## src/rtl/fp_sub_seq.sv

```systemverilog
// Multi-cycle IEEE-754 single-precision subtractor c = a - b.
// Handles subnormals, RNE rounding, overflow to infinity and NaN/inf operands.
module fp_sub_seq #(
    parameter logic [31:0] QNAN  = 32'h7FC0_0000,
    parameter int          MAXSH = 27
) (
    input  logic        clk,
    input  logic        rst,
    input  logic        start,
    input  logic [32:1] a,
    input  logic [32:1] b,
    output logic        busy,
    output logic        done,
    output logic [32:1] c
);
    localparam logic [2:0] S_IDLE   = 3'd0;
    localparam logic [2:0] S_UNPACK = 3'd1;
    localparam logic [2:0] S_ALIGN  = 3'd2;
    localparam logic [2:0] S_ADD    = 3'd3;
    localparam logic [2:0] S_NORM   = 3'd4;
    localparam logic [2:0] S_ROUND  = 3'd5;
    localparam logic [2:0] S_DONE   = 3'd6;
    localparam logic [9:0] MAXSH_W  = 10'(MAXSH);

    logic [2:0]  state;
    logic [32:1] opa, opb;       // opb holds -b
    logic        xs, ys;
    logic [9:0]  e, ye;          // e is X's exponent, later the working exponent
    logic [26:0] m, ym;          // {mantissa, G, R, S}
    logic [31:0] res;

    // operand classification and magnitude ordering
    logic        a_nan, b_nan, a_inf, b_inf, a_big;
    logic [7:0]  a_ee, b_ee;
    logic [23:0] a_m, b_m;
    assign a_nan = (opa[31:24] == 8'hFF) && (opa[23:1] != '0);
    assign b_nan = (opb[31:24] == 8'hFF) && (opb[23:1] != '0);
    assign a_inf = (opa[31:24] == 8'hFF) && (opa[23:1] == '0);
    assign b_inf = (opb[31:24] == 8'hFF) && (opb[23:1] == '0);
    assign a_ee  = (opa[31:24] == 8'd0) ? 8'd1 : opa[31:24];
    assign b_ee  = (opb[31:24] == 8'd0) ? 8'd1 : opb[31:24];
    assign a_m   = {(opa[31:24] != 8'd0), opa[23:1]};
    assign b_m   = {(opb[31:24] != 8'd0), opb[23:1]};
    assign a_big = {a_ee, a_m} >= {b_ee, b_m};

    // alignment: everything shifted past the S position folds into sticky
    logic [9:0]  dexp;
    logic [4:0]  sh;
    logic [53:0] ysh;
    logic [26:0] yal;
    assign dexp = e - ye;
    assign sh   = (dexp >= MAXSH_W) ? MAXSH_W[4:0] : dexp[4:0];
    assign ysh  = {ym, 27'd0} >> sh;
    assign yal  = {ysh[53:28], ysh[27] | (|ysh[26:0])};

    logic [27:0] sum;
    assign sum = (xs == ys) ? ({1'b0, m} + {1'b0, ym}) : ({1'b0, m} - {1'b0, ym});

    // round to nearest even on {G,R,S}
    logic        rinc;
    logic [24:0] mr;
    logic [23:0] mf;
    logic [9:0]  er;
    logic [31:0] rnd;
    assign rinc = m[2] & (m[1] | m[0] | m[3]);
    assign mr   = {1'b0, m[26:3]} + {24'd0, rinc};
    assign mf   = mr[24] ? mr[24:1] : mr[23:0];
    assign er   = e + {9'd0, mr[24]};

    always_comb begin
        rnd = {xs, (mf[23] ? er[7:0] : 8'd0), mf[22:0]};
        if (er >= 10'd255)
            rnd = {xs, 8'hFF, 23'd0};
    end

    always_ff @(posedge clk) begin
        if (rst) begin
            state <= S_IDLE;
            busy  <= 1'b0;
            done  <= 1'b0;
            c     <= '0;
            opa   <= '0;
            opb   <= '0;
            xs    <= 1'b0;
            ys    <= 1'b0;
            e     <= '0;
            ye    <= '0;
            m     <= '0;
            ym    <= '0;
            res   <= '0;
        end else begin
            done <= 1'b0;
            case (state)
                S_IDLE: begin
                    if (start) begin
                        opa   <= a;
                        opb   <= {~b[32], b[31:1]};
                        busy  <= 1'b1;
                        state <= S_UNPACK;
                    end
                end
                S_UNPACK: begin
                    if (a_nan || b_nan || (a_inf && b_inf && (opa[32] != opb[32]))) begin
                        res   <= QNAN;
                        busy  <= 1'b0;
                        state <= S_DONE;
                    end else if (a_inf || b_inf) begin
                        res   <= {(a_inf ? opa[32] : opb[32]), 8'hFF, 23'd0};
                        busy  <= 1'b0;
                        state <= S_DONE;
                    end else begin
                        xs    <= a_big ? opa[32] : opb[32];
                        ys    <= a_big ? opb[32] : opa[32];
                        e     <= {2'b0, (a_big ? a_ee : b_ee)};
                        ye    <= {2'b0, (a_big ? b_ee : a_ee)};
                        m     <= {(a_big ? a_m : b_m), 3'b000};
                        ym    <= {(a_big ? b_m : a_m), 3'b000};
                        state <= S_ALIGN;
                    end
                end
                S_ALIGN: begin
                    ym    <= yal;
                    state <= S_ADD;
                end
                S_ADD: begin
                    if (sum == '0) begin
                        // only -0 + -0 keeps a negative sign
                        res   <= {(xs & ys), 31'd0};
                        busy  <= 1'b0;
                        state <= S_DONE;
                    end else if (sum[27]) begin
                        m     <= {sum[27:2], sum[1] | sum[0]};
                        e     <= e + 10'd1;
                        state <= S_ROUND;
                    end else begin
                        m     <= sum[26:0];
                        state <= (sum[26] || (e <= 10'd1)) ? S_ROUND : S_NORM;
                    end
                end
                S_NORM: begin
                    m     <= {m[25:0], 1'b0};
                    e     <= e - 10'd1;
                    state <= (m[25] || (e <= 10'd2)) ? S_ROUND : S_NORM;
                end
                S_ROUND: begin
                    res   <= rnd;
                    busy  <= 1'b0;
                    state <= S_DONE;
                end
                S_DONE: begin
                    c     <= res;
                    done  <= 1'b1;
                    state <= S_IDLE;
                end
                default: begin
                    busy  <= 1'b0;
                    state <= S_IDLE;
                end
            endcase
        end
    end
endmodule

```

## config.mk

```make
export PLATFORM = ihp-sg13g2
export DESIGN_NAME = fp_sub_seq
export DESIGN_NICKNAME = d
export VERILOG_FILES = /design/src/rtl/fp_sub_seq.sv
export SDC_FILE = /design/constraint.sdc
export NUM_CORES = 1
export LEC_CHECK = 0
export BUFFER_PORTS_ARGS = -buffer_cell sg13g2_buf_2
export CORE_MARGIN = 22
export CORE_UTILIZATION = 60
export DETAILED_ROUTE_END_ITERATION = 6
export PLACE_DENSITY = 0.83
export SYNTH_ARGS = -nofsm -noshare
export SYNTH_HDL_FRONTEND = slang
export SYNTH_SLANG_ARGS = --single-unit
```

## constraint.sdc

```tcl
create_clock -name clk -period 9.52 [get_ports clk]
set_input_delay 1.904 -clock clk [delete_from_list [all_inputs] [get_ports clk]]
set_output_delay 1.904 -clock clk [all_outputs]
set_load 0.03 [all_outputs]
```

==> impl_metrics.env, run 1 <==
export IMPL_skew_ns=0.01520
export IMPL_setup_viol=0
export IMPL_rr_startpoint="ys$_SDFFE_PP0P_"
export IMPL_pin_count=101
export IMPL_grt_pass1_wl_um=133900
export IMPL_powerDensity_nw_per_um2=110.9
export IMPL_antenna_left=0
export IMPL_avgSynthCellArea_um2=12.65
export IMPL_cp_common_cell="buf_1"
export IMPL_hpwl_um=69950
export IMPL_area_growth_pct=6.946
export IMPL_grt_pass1_vias=19580
export IMPL_max_slew_worst_pin_slew_ns=0.6396
export IMPL_instances_no_fill=2992
export IMPL_ys_seq_area_share_pct=28.76
export IMPL_numPortBuffers=100
export IMPL_ys_seq_elements=207
export IMPL_r2r_cells=22
export IMPL_drive_gt1_share_pct=5.047
export IMPL_fin_nets=3058
export IMPL_cts_tree="done"
export IMPL_vias=21110
export IMPL_cp_buffers_inverters=8
export IMPL_maxSlewHeadroom_pct=74.49
export IMPL_n_tap_cell=0
export IMPL_cp_start_kind="register"
export IMPL_finalSetupTns_ns=0
export IMPL_hold_buffers=0
export IMPL_vdd_ir_drop_max_v=0.006149
export IMPL_synth_area_um2=35260
export IMPL_h_tree_depth=2
export IMPL_p_leak_uw=1.425
export IMPL_min_path_type="reg2reg"
export IMPL_viasPerCell=7.054
export IMPL_die_width_um=286.4
export IMPL_drv_slew=0
export IMPL_synth_cell_types=37
export IMPL_drv_fanout=0
export IMPL_firstDrtPassIters=5
export IMPL_cpLargestDelayFamily="compound AO/OA/AOI/OAI gates"
export IMPL_grt_max_degree=9
export IMPL_hold_viol_final=0
export IMPL_cp_required_ns=9.70
export IMPL_crit_path_top_delay_cell="a221oi_1"
export IMPL_fin_crit_ns=4.922
export IMPL_cap_violations=0
export IMPL_status="completed"
export IMPL_holdPathStages=2
export IMPL_nFillCells=2964
export IMPL_diodes=0
export IMPL_cts_resized_gates=0
export IMPL_postCtsSetupBuffers=0
export IMPL_endpoint_kind="register"
export IMPL_clock_sinks=207
export IMPL_die_area_um2=82050
export IMPL_rows=63
export IMPL_synthesis_instances=2787
export IMPL_fmax_mhz=203.2
export IMPL_detail_route_wl_per_cell_um=28.92
export IMPL_clock_latency_ns=0.31
export IMPL_numCtsBuffers=31
export IMPL_reg2reg_slack_ns=4.60
export IMPL_drc_errors=0
export IMPL_finalCritPeriodShare_pct=51.70
export IMPL_grt_antenna_before_repair=0
export IMPL_gp_congestion=0.5897
export IMPL_dp_cells=2958
export IMPL_final_cell_mix="404 x nand2_1, 275 x a21oi_1, 253 x buf_1, 240 x nor2_1"
export IMPL_die_h_um=286.4
export IMPL_crit_chain="xnor2_1 -> buf_1 -> buf_1 -> buf_1 -> buf_1 -> buf_1 -> nor2_1 -> xnor2_1 -> a221oi_1 -> and3_1 -> a221oi_1 -> a221oi_1 -> or3_1 -> o21ai_1 -> a22oi_1 -> a21oi_1 -> nor4_2 -> nor3_2 -> buf_1 -> buf_1 -> buf_1 -> a21o_1"
export IMPL_core_area_um2=57610
export IMPL_critPathKind="reg2reg"
export IMPL_grt_usage_pct=13.52
export IMPL_root_buffer="buf_8"
export IMPL_worstPathArrival_ns=5.11
export IMPL_yosys_warnings=1
export IMPL_worst_path_stages=22
export IMPL_crit_path_start="ys$_SDFFE_PP0P_"
export IMPL_multi_input_area_um2=21440
export IMPL_synth_top_area_share_pct=28.76
export IMPL_rsz0062_at_grt="no"
export IMPL_synth_flop_cell="dfrbpq_1"
export IMPL_final_common_cell="nand2_1"
export IMPL_utilization_pct=65.46
export IMPL_yosysTopAreaCell="dfrbpq_1"
export IMPL_initial_core_util_pct=61.21
export IMPL_clockBufferDepth=3
export IMPL_seqCellArea_um2=10140
export IMPL_grt_overflow=0
export IMPL_clk_transition_reported_paths_ns=0.03
export IMPL_yosys_top_cells_area="dfrbpq_1 29%, nand2_1 8.3%, a21oi_1 7.1%, buf_1 6.3%, mux2_1 5.5%"
export IMPL_rr_endpoint="res[5]$_SDFFE_PP0P_"
export IMPL_worst_path_max_fanout=8
export IMPL_cpPeakStageDelay_ns=0.51
export IMPL_endpoint="res[5]$_SDFFE_PP0P_"
export IMPL_drt_total_wl_um=86530
export IMPL_drtIter0Drc=1984
==> layout make-up <==
cell class,instances,area share (%)
Multi-Input combinational cell,2100,56.84
Clock inverter,1,0.01443
Clock buffer,33,3.680
Timing Repair Buffer,353,7.274
Sequential cell,207,26.89
Inverter,91,1.318
Tie cell,207,3.983
==> sequential cells by signal, summed over array words and instances, names as in the netlist <==
name and cells:
ym 27, busy 1, ye 8, opa 32, ys 1, e 10
done 1, opb 32, c 32, state 3, res 32, xs 1
m 27
==> how the worst min path moves through the flow <==
stage	from	endpoint
final	c[24]$_SDFFE_PP0P_	c[24]$_SDFFE_PP0P_
after global placement	res[9]$_SDFFE_PP0P_	c[10]$_SDFFE_PP0P_
after detailed placement	c[24]$_SDFFE_PP0P_	c[24]$_SDFFE_PP0P_
after CTS	c[24]$_SDFFE_PP0P_	c[24]$_SDFFE_PP0P_
after global routing	res[2]$_SDFFE_PP0P_	c[3]$_SDFFE_PP0P_
after floorplan	res[9]$_SDFFE_PP0P_	c[10]$_SDFFE_PP0P_
==> per-stage QoR <==
step | power [uW] | cell area, um2 | hold slack, ns | setup slack, ns
floorplan | 2974 | 36760 | 0.2729 | 6.512
global placement | 3329 | 36320 | 0.2824 | 4.991
detailed placement | 3382 | 36320 | 0.2907 | 4.788
CTS | 4111 | 37710 | 0.2977 | 4.767
global route | 4367 | 37710 | 0.3141 | 4.282
finish | 4184 | 37710 | 0.2957 | 4.598
==> worst register-to-register path: stages (launching register included) <==
cell	delay, ns
dfrbpq_1	0.22
xnor2_1	0.40
buf_1	0.22
buf_1	0.19
buf_1	0.18
buf_1	0.22
buf_1	0.21
nor2_1	0.08
xnor2_1	0.09
a221oi_1	0.14
and3_1	0.12
a221oi_1	0.51
a221oi_1	0.35
or3_1	0.25
o21ai_1	0.22
a22oi_1	0.12
a21oi_1	0.25
nor4_2	0.18
nor3_2	0.20
buf_1	0.19
buf_1	0.15
buf_1	0.18
a21o_1	0.14
==> cells in the mapped netlist, drive strengths merged, types with 27 or more instances <==
| cell | count |
|---|---|
| nor2 | 241 |
| xor2 | 27 |
| mux2 | 107 |
| and2 | 41 |
| nand2 | 405 |
| a21oi | 278 |
| inv | 91 |
| or2 | 30 |
| nand3 | 94 |
| a21o | 65 |
| nor2b | 32 |
| nand2b | 53 |
| xnor2 | 91 |
| nand4 | 36 |
| a221oi | 93 |
| nor4 | 52 |
| a22oi | 74 |
| nor3 | 104 |
| buf | 388 |
| dfrbpq | 207 |
| o21ai | 187 |
==> report_power, final <==
| group | switching, uW | internal (uW) |
|---|---|---|
| clock | 262 | 463 |
| sequential | 89.6 | 1280 |
| combinational | 1260 | 822 |
==> per-layer routing <==
metal / up-vias / global-route usage (%) / wire, um
Metal1: 9965 / - / -
Metal2: 9591 / 33.70 / 39080
Metal3: 1512 / 20.64 / 37380
Metal4: 39 / 1.273 / 9903
Metal5: - / 0 / 163
==> cell families after synthesis <==
kind of cell              after synthesis  synth area share, %
AOI/OAI and AO/OA                     697                20.46
xor gates and xnor gates              118                4.857
buffers and inverters                 479                10.44
DFF                                   207                28.76
muxes                                 123                7.235
other                                   1              0.02058
and+or+nand+nor                      1162                28.24
(Power assumes the default switching activity.)
==> run 2, diff against run 1 <==
Settings changed: ABC_AREA from default to 1, CORE_UTILIZATION 60 to 57, PLACE_DENSITY 0.83 to 0.84.
Clock period 9.52 ns to 4.1 ns, I/O delays scaled along.
==> impl_metrics.env, run 2 <==
export IMPL_yosys_warnings=1
export IMPL_drive_gt1_share_pct=12.82
export IMPL_worstPathArrival_ns=4.10
export IMPL_dr_wl_metal3_um=28240
export IMPL_clk_transition_reported_paths_ns=0.03
export IMPL_drv_fanout=0
export IMPL_grt_pass1_wl_um=95030
export IMPL_cp_required_ns=4.29
export IMPL_gp_congestion=0.5359
export IMPL_clockBufferDepth=3
export IMPL_cp_start_kind="register"
export IMPL_synth_simple_area_share_pct=28.29
export IMPL_fin_nets=2758
export IMPL_drt_total_wl_um=62690
export IMPL_grt_max_degree=9
export IMPL_metal2_length_um=29680
export IMPL_yosysTopAreaCell="dfrbpq_1"
export IMPL_hpwl_um=50980
export IMPL_synth_comb_area_leader="simple AND/OR/NAND/NOR gates"
export IMPL_numCtsBuffers=31
export IMPL_synth_compound_area_share_pct=19.37
export IMPL_synth_common_cells="402 x nand2_1, 279 x o21ai_1, 246 x a21oi_1"
export IMPL_vdd_ir_drop_max_v=0.01907
export IMPL_numPortBuffers=100
export IMPL_die_h_um=271.6
export IMPL_crit_path_top_delay_cell="dfrbpq_1"
export IMPL_p_leak_uw=1.336
export IMPL_final_common_cell="nand2_1"
export IMPL_initial_core_util_pct=57.34
export IMPL_fin_crit_ns=3.910
export IMPL_root_buffer="buf_8"
export IMPL_grt_antenna_before_repair=0
export IMPL_maxSlewHeadroom_pct=74.01
export IMPL_highest_layer="Metal5"
export IMPL_skew_ns=0.01101
export IMPL_endpoint_kind="register"
export IMPL_core_area_um2=51490
export IMPL_cap_violations=0
export IMPL_n_tap_cell=0
export IMPL_vias=16450
export IMPL_hold_viol_final=0
export IMPL_powerDensity_nw_per_um2=249.9
export IMPL_worstHoldStart="res[10]$_SDFFE_PP0P_"
export IMPL_synth_most_common_cell="nand2_1"
export IMPL_crit_path_start="ym[2]$_SDFFE_PP0P_"
export IMPL_clkPwrFrac_pct=20.5
export IMPL_swShare_pct=35.45
export IMPL_grt_pass1_vias=15210
export IMPL_critPathKind="reg2reg"
export IMPL_clock_latency_ns=0.31
export IMPL_synthMuxAreaShare_pct=0.7374
export IMPL_setup_viol=0
export IMPL_worst_path_max_fanout=8
export IMPL_instances_no_fill=2692
export IMPL_p_comb_share_pct=40.0
export IMPL_internal_power_uw=5250
export IMPL_ys_seq_elements=207
export IMPL_synth_xor_xnor_area_share_pct=3.540
export IMPL_synth_area_um2=29530
export IMPL_status="completed"
export IMPL_viasPerCell=6.109
export IMPL_detail_route_wl_per_cell_um=23.29
export IMPL_synthesis_instances=2336
export IMPL_p_sw_uw=2884
export IMPL_yosys_top_cells_area="dfrbpq_1 34%, nand2_1 9.9%, o21ai_1 8.6%, a21oi_1 7.6%, nor2_1 4.5%"
export IMPL_min_path_type="reg2reg"
export IMPL_cpPeakStageDelay_ns=0.26
export IMPL_fmax_mhz=255.8
export IMPL_synth_cell_types=38
export IMPL_final_cell_mix="399 x nand2_1, 279 x o21ai_1, 246 x a21oi_1, 226 x inv_1, 207 x tiehi"
export IMPL_drv_slew=0
export IMPL_synth_top_area_share_pct=34.35
export IMPL_grt_usage_pct=10.62
export IMPL_rr_startpoint="ym[2]$_SDFFE_PP0P_"
export IMPL_synth_flop_cell="dfrbpq_1"
export IMPL_cts_tree="done"
export IMPL_max_slew_worst_pin_slew_ns=0.6516
export IMPL_p_seq_share_pct=39.5
export IMPL_pin_count=101
export IMPL_finalSetupTns_ns=0
export IMPL_hold_buffers=0
export IMPL_ys_seq_area_share_pct=34.35
export IMPL_rows=60
export IMPL_finalCritPeriodShare_pct=95.37
export IMPL_dp_cells=2623
export IMPL_clock_sinks=207
export IMPL_die_area_um2=73760
export IMPL_route_metal4_wl_um=4719
export IMPL_die_width_um=271.6
export IMPL_drc_errors=0
export IMPL_area_growth_pct=10.27
export IMPL_antenna_left=0
export IMPL_grt_overflow=0
export IMPL_h_tree_depth=2
export IMPL_diodes=0
export IMPL_firstDrtPassIters=5
export IMPL_drtIter0Drc=1289
export IMPL_avgSynthCellArea_um2=12.64
[run 2: kinds of logic after synthesis]
group	after synthesis
DFF	207
muxes	12
and+or+nand+nor	988
xor gates and xnor gates	72
other	1
buffers and inverters	459
AOI/OAI and AO/OA	597
[run 2: through the flow]
step	setup slack, ns	instance area [um2]	utilization (%)	power (uW)	hold slack, ns
4_1_cts	0.04633	32190	62.51	8000	0.2873
3_3_place_gp	0.3377	30790	59.80	6215	0.2749
2_1_floorplan	0.8187	31020	-	5649	0.2697
6_report	0.1899	32560	63.23	8135	0.2859
3_5_place_dp	0.09255	30790	59.80	6317	0.2784
5_1_grt	-0.05155	32560	63.23	8526	0.3043
[run 2: layout make-up]
type	count	area (um2)
tie	207	1502
inverter	265	1589
multi-input combinational	1669	15370
clock inverter	1	5.443
timing repair buffer	310	2553
clock buffer	33	1388
sequential	207	10150
fill	2772	18940
[run 2: power by group through the flow]
stage	combinational [uW]	sequential (uW)	clock [uW]
after CTS	3110	3210	1680
after detailed placement	3080	3230	0
final	3250	3220	1660
after global routing	3540	3230	1750
after global placement	2990	3230	0
after floorplan	2500	3150	0
[run 2: worst max-delay path, delay by kind of cell (launching register included)]
kind	cells	cell delay [ns]
AOI/OAI and AO/OA	2	0.38
buffers and inverters	2	0.20
and+or+nand+nor	29	2.96
DFF	1	0.26
[run 2: final timing paths]
| path | endpoint | depth (start not counted) | slack, ns |
|---|---|---|---|
| worst min register to register | c[11]$_SDFFE_PP0P_ | 2 | 0.29 |
| worst max-delay path | e[2]$_SDFFE_PP0P_ | 33 | 0.19 |
| worst min-delay path | c[11]$_SDFFE_PP0P_ | 2 | 0.29 |
| worst max register to register | e[2]$_SDFFE_PP0P_ | 33 | 0.19 |
[run 2: metal layers]
metal   GRT usage [%]  vias to the layer above
Metal1              -                     8318
Metal2          25.42                     7341
Metal3          17.34                      778
Metal4         0.6262                        8
Metal5              0                        -
[run 2: what timing repair did]
action,in CTS,in global routing
gates resized for setup,0,22
hold endpoints to repair,0,0
setup endpoints to repair,0,69
setup buffers,0,35
==> run 3, diff against run 2 <==
Settings changed: ABC_AREA 1 to default, CORE_UTILIZATION 57 to 58, RECOVER_POWER from default to 25, SETUP_SLACK_MARGIN from default to 0.3.
==> impl_metrics.env, run 3 (synthesis results as in run 1) <==
export IMPL_pin_count=101
export IMPL_min_path_type="reg2reg"
export IMPL_clockBufferDepth=3
export IMPL_drc_errors=0
export IMPL_drv_slew=0
export IMPL_max_slew_worst_pin_slew_ns=0.4620
export IMPL_die_h_um=290.6
export IMPL_setup_viol=0
export IMPL_worstPathArrival_ns=3.84
export IMPL_cp_required_ns=4.29
export IMPL_vias=21600
export IMPL_die_area_um2=84440
export IMPL_grt_overflow=0
export IMPL_numPortBuffers=100
export IMPL_rsz0062_at_grt="no"
export IMPL_grt_pass1_vias=19640
export IMPL_fin_nets=3115
export IMPL_worst_path_max_fanout=8
export IMPL_nFillCells=3207
export IMPL_fin_crit_ns=3.648
export IMPL_drv_fanout=0
export IMPL_numCtsBuffers=31
export IMPL_drt_total_wl_um=88210
export IMPL_grt_max_degree=9
export IMPL_finalSetupTns_ns=0
export IMPL_hold_viol_final=0
export IMPL_grt_usage_pct=13.17
export IMPL_critPathKind="reg2reg"
export IMPL_grt_pass1_wl_um=134100
export IMPL_fmax_mhz=274.1
export IMPL_postLayoutSetupSlackWorst_ns=0.4515
export IMPL_detail_route_wl_per_cell_um=28.93
export IMPL_cts_tree="done"
export IMPL_n_tap_cell=0
export IMPL_clock_sinks=207
export IMPL_cap_violations=0
export IMPL_diodes=0
export IMPL_initial_core_util_pct=58.29
export IMPL_viasPerCell=7.084
export IMPL_drive_gt1_share_pct=4.887
export IMPL_powerDensity_nw_per_um2=258.6
export IMPL_die_width_um=290.6
export IMPL_p_leak_uw=1.574
export IMPL_area_growth_pct=8.273
export IMPL_h_tree_depth=2
export IMPL_root_buffer="buf_8"
export IMPL_status="completed"
export IMPL_gp_congestion=0.6040
export IMPL_vdd_ir_drop_max_v=0.008377
export IMPL_cpLargestDelayFamily="simple AND/OR/NAND/NOR gates"
export IMPL_antenna_left=0
export IMPL_finalCritPeriodShare_pct=88.99
export IMPL_rows=65
export IMPL_final_cell_mix="401 x nand2_1, 320 x buf_1, 275 x a21oi_1, 240 x nor2_1"
export IMPL_crit_chain="buf_1 -> nor3_2 -> buf_2 -> a21oi_2 -> xnor2_1 -> a22oi_1 -> a221oi_1 -> and3_1 -> a221oi_1 -> buf_2 -> a221oi_1 -> or3_1 -> and3_1 -> nand4_1 -> or4_1 -> or4_1 -> buf_1 -> buf_1 -> nand3_1 -> a21oi_1"
export IMPL_endpoint_kind="register"
export IMPL_crit_path_top_delay_cell="or4_1"
export IMPL_hpwl_um=71410
export IMPL_firstDrtPassIters=5
export IMPL_clk_transition_reported_paths_ns=0.03
export IMPL_pre_cts_slack_ns=0.2239
export IMPL_skew_ns=0.01411
export IMPL_cpPeakStageDelay_ns=0.28
export IMPL_drtIter0Drc=2048
export IMPL_core_area_um2=60500
export IMPL_cp_start_kind="register"
export IMPL_clock_latency_ns=0.32
export IMPL_cp_buffers_inverters=5
export IMPL_final_common_cell="nand2_1"
export IMPL_maxSlewHeadroom_pct=81.57
export IMPL_grt_antenna_before_repair=0
-- run 3: changes by cell type in the layout (fill, tap and decap cells not counted), moves of 36 or more --
cell / change
nand2_2: -57
nand4_1: -39
a221oi_1: +68
a22oi_1: +52
a21o_1: +61
nor2_1: +62
nor3_1: +62
nor2_2: -60
buf_1: +129
mux2_1: +95
and2_1: +36
inv_1: -135
o21ai_1: -92
-- run 3: through the flow --
stage	util (%)	cell area [um2]	total power, uW	hold slack, ns	std cells
floorplan	-	36760	6905	0.2729	2993
global placement	60.38	36530	7779	0.2813	2985
detailed placement	60.38	36530	7920	0.2855	2985
CTS	62.77	37970	9621	0.2938	3022
global route	63.11	38180	10290	0.3100	3049
finish	63.11	38180	9873	0.2946	3049
-- run 3: power breakdown --
group	switching, uW	internal, uW
logic	3020	2000
registers	191	2980
clock network	612	1080
total	3820	6050
-- run 3: timing repair --
action	in CTS	in global routing
pin swaps	2	20
setup buffers	3	27
endpoints found under the setup margin	30	72
resized for setup	1	16
endpoints found under the hold margin	0	0
hold buffers	0	0
-- run 3: tightest hold or removal path, cell delays in order (launching register included) --
cell and delay [ns]:
dfrbpq_1 0.18, nand2_1 0.03, a21oi_1 0.05
-- run 3: area by class of cell --
cell class | instances | area (um2) | share of cell area [%]
tie | 207 | 1502 | 3.935
sequential | 207 | 10140 | 26.56
inverter | 91 | 497.1 | 1.302
multi-input combinational | 2100 | 21480 | 56.27
clock buffer | 33 | 1388 | 3.635
clock inverter | 1 | 5.443 | 0.01426
timing repair buffer | 410 | 3164 | 8.287
-- run 3: worst paths after layout --
| check | slack (ns) | depth (start not counted) | from | to |
|---|---|---|---|---|
| worst max register to register | 0.45 | 20 | ym[0]$_SDFFE_PP0P_ | m[10]$_SDFFE_PP0P_ |
| worst min register to register | 0.29 | 2 | res[29]$_SDFFE_PP0P_ | c[30]$_SDFFE_PP0P_ |
| worst min-delay path | 0.29 | 2 | res[29]$_SDFFE_PP0P_ | c[30]$_SDFFE_PP0P_ |
| worst max-delay path | 0.45 | 20 | ym[0]$_SDFFE_PP0P_ | m[10]$_SDFFE_PP0P_ |
-- run 3: per-layer routing --
| layer | GRT usage (%) | wire, um | up-vias |
|---|---|---|---|
| Metal1 | - | - | 10070 |
| Metal2 | 32.59 | 39650 | 9777 |
| Metal3 | 19.84 | 37440 | 1678 |
| Metal4 | 1.572 | 10480 | 74 |
| Metal5 | 0.1666 | 642 | - |
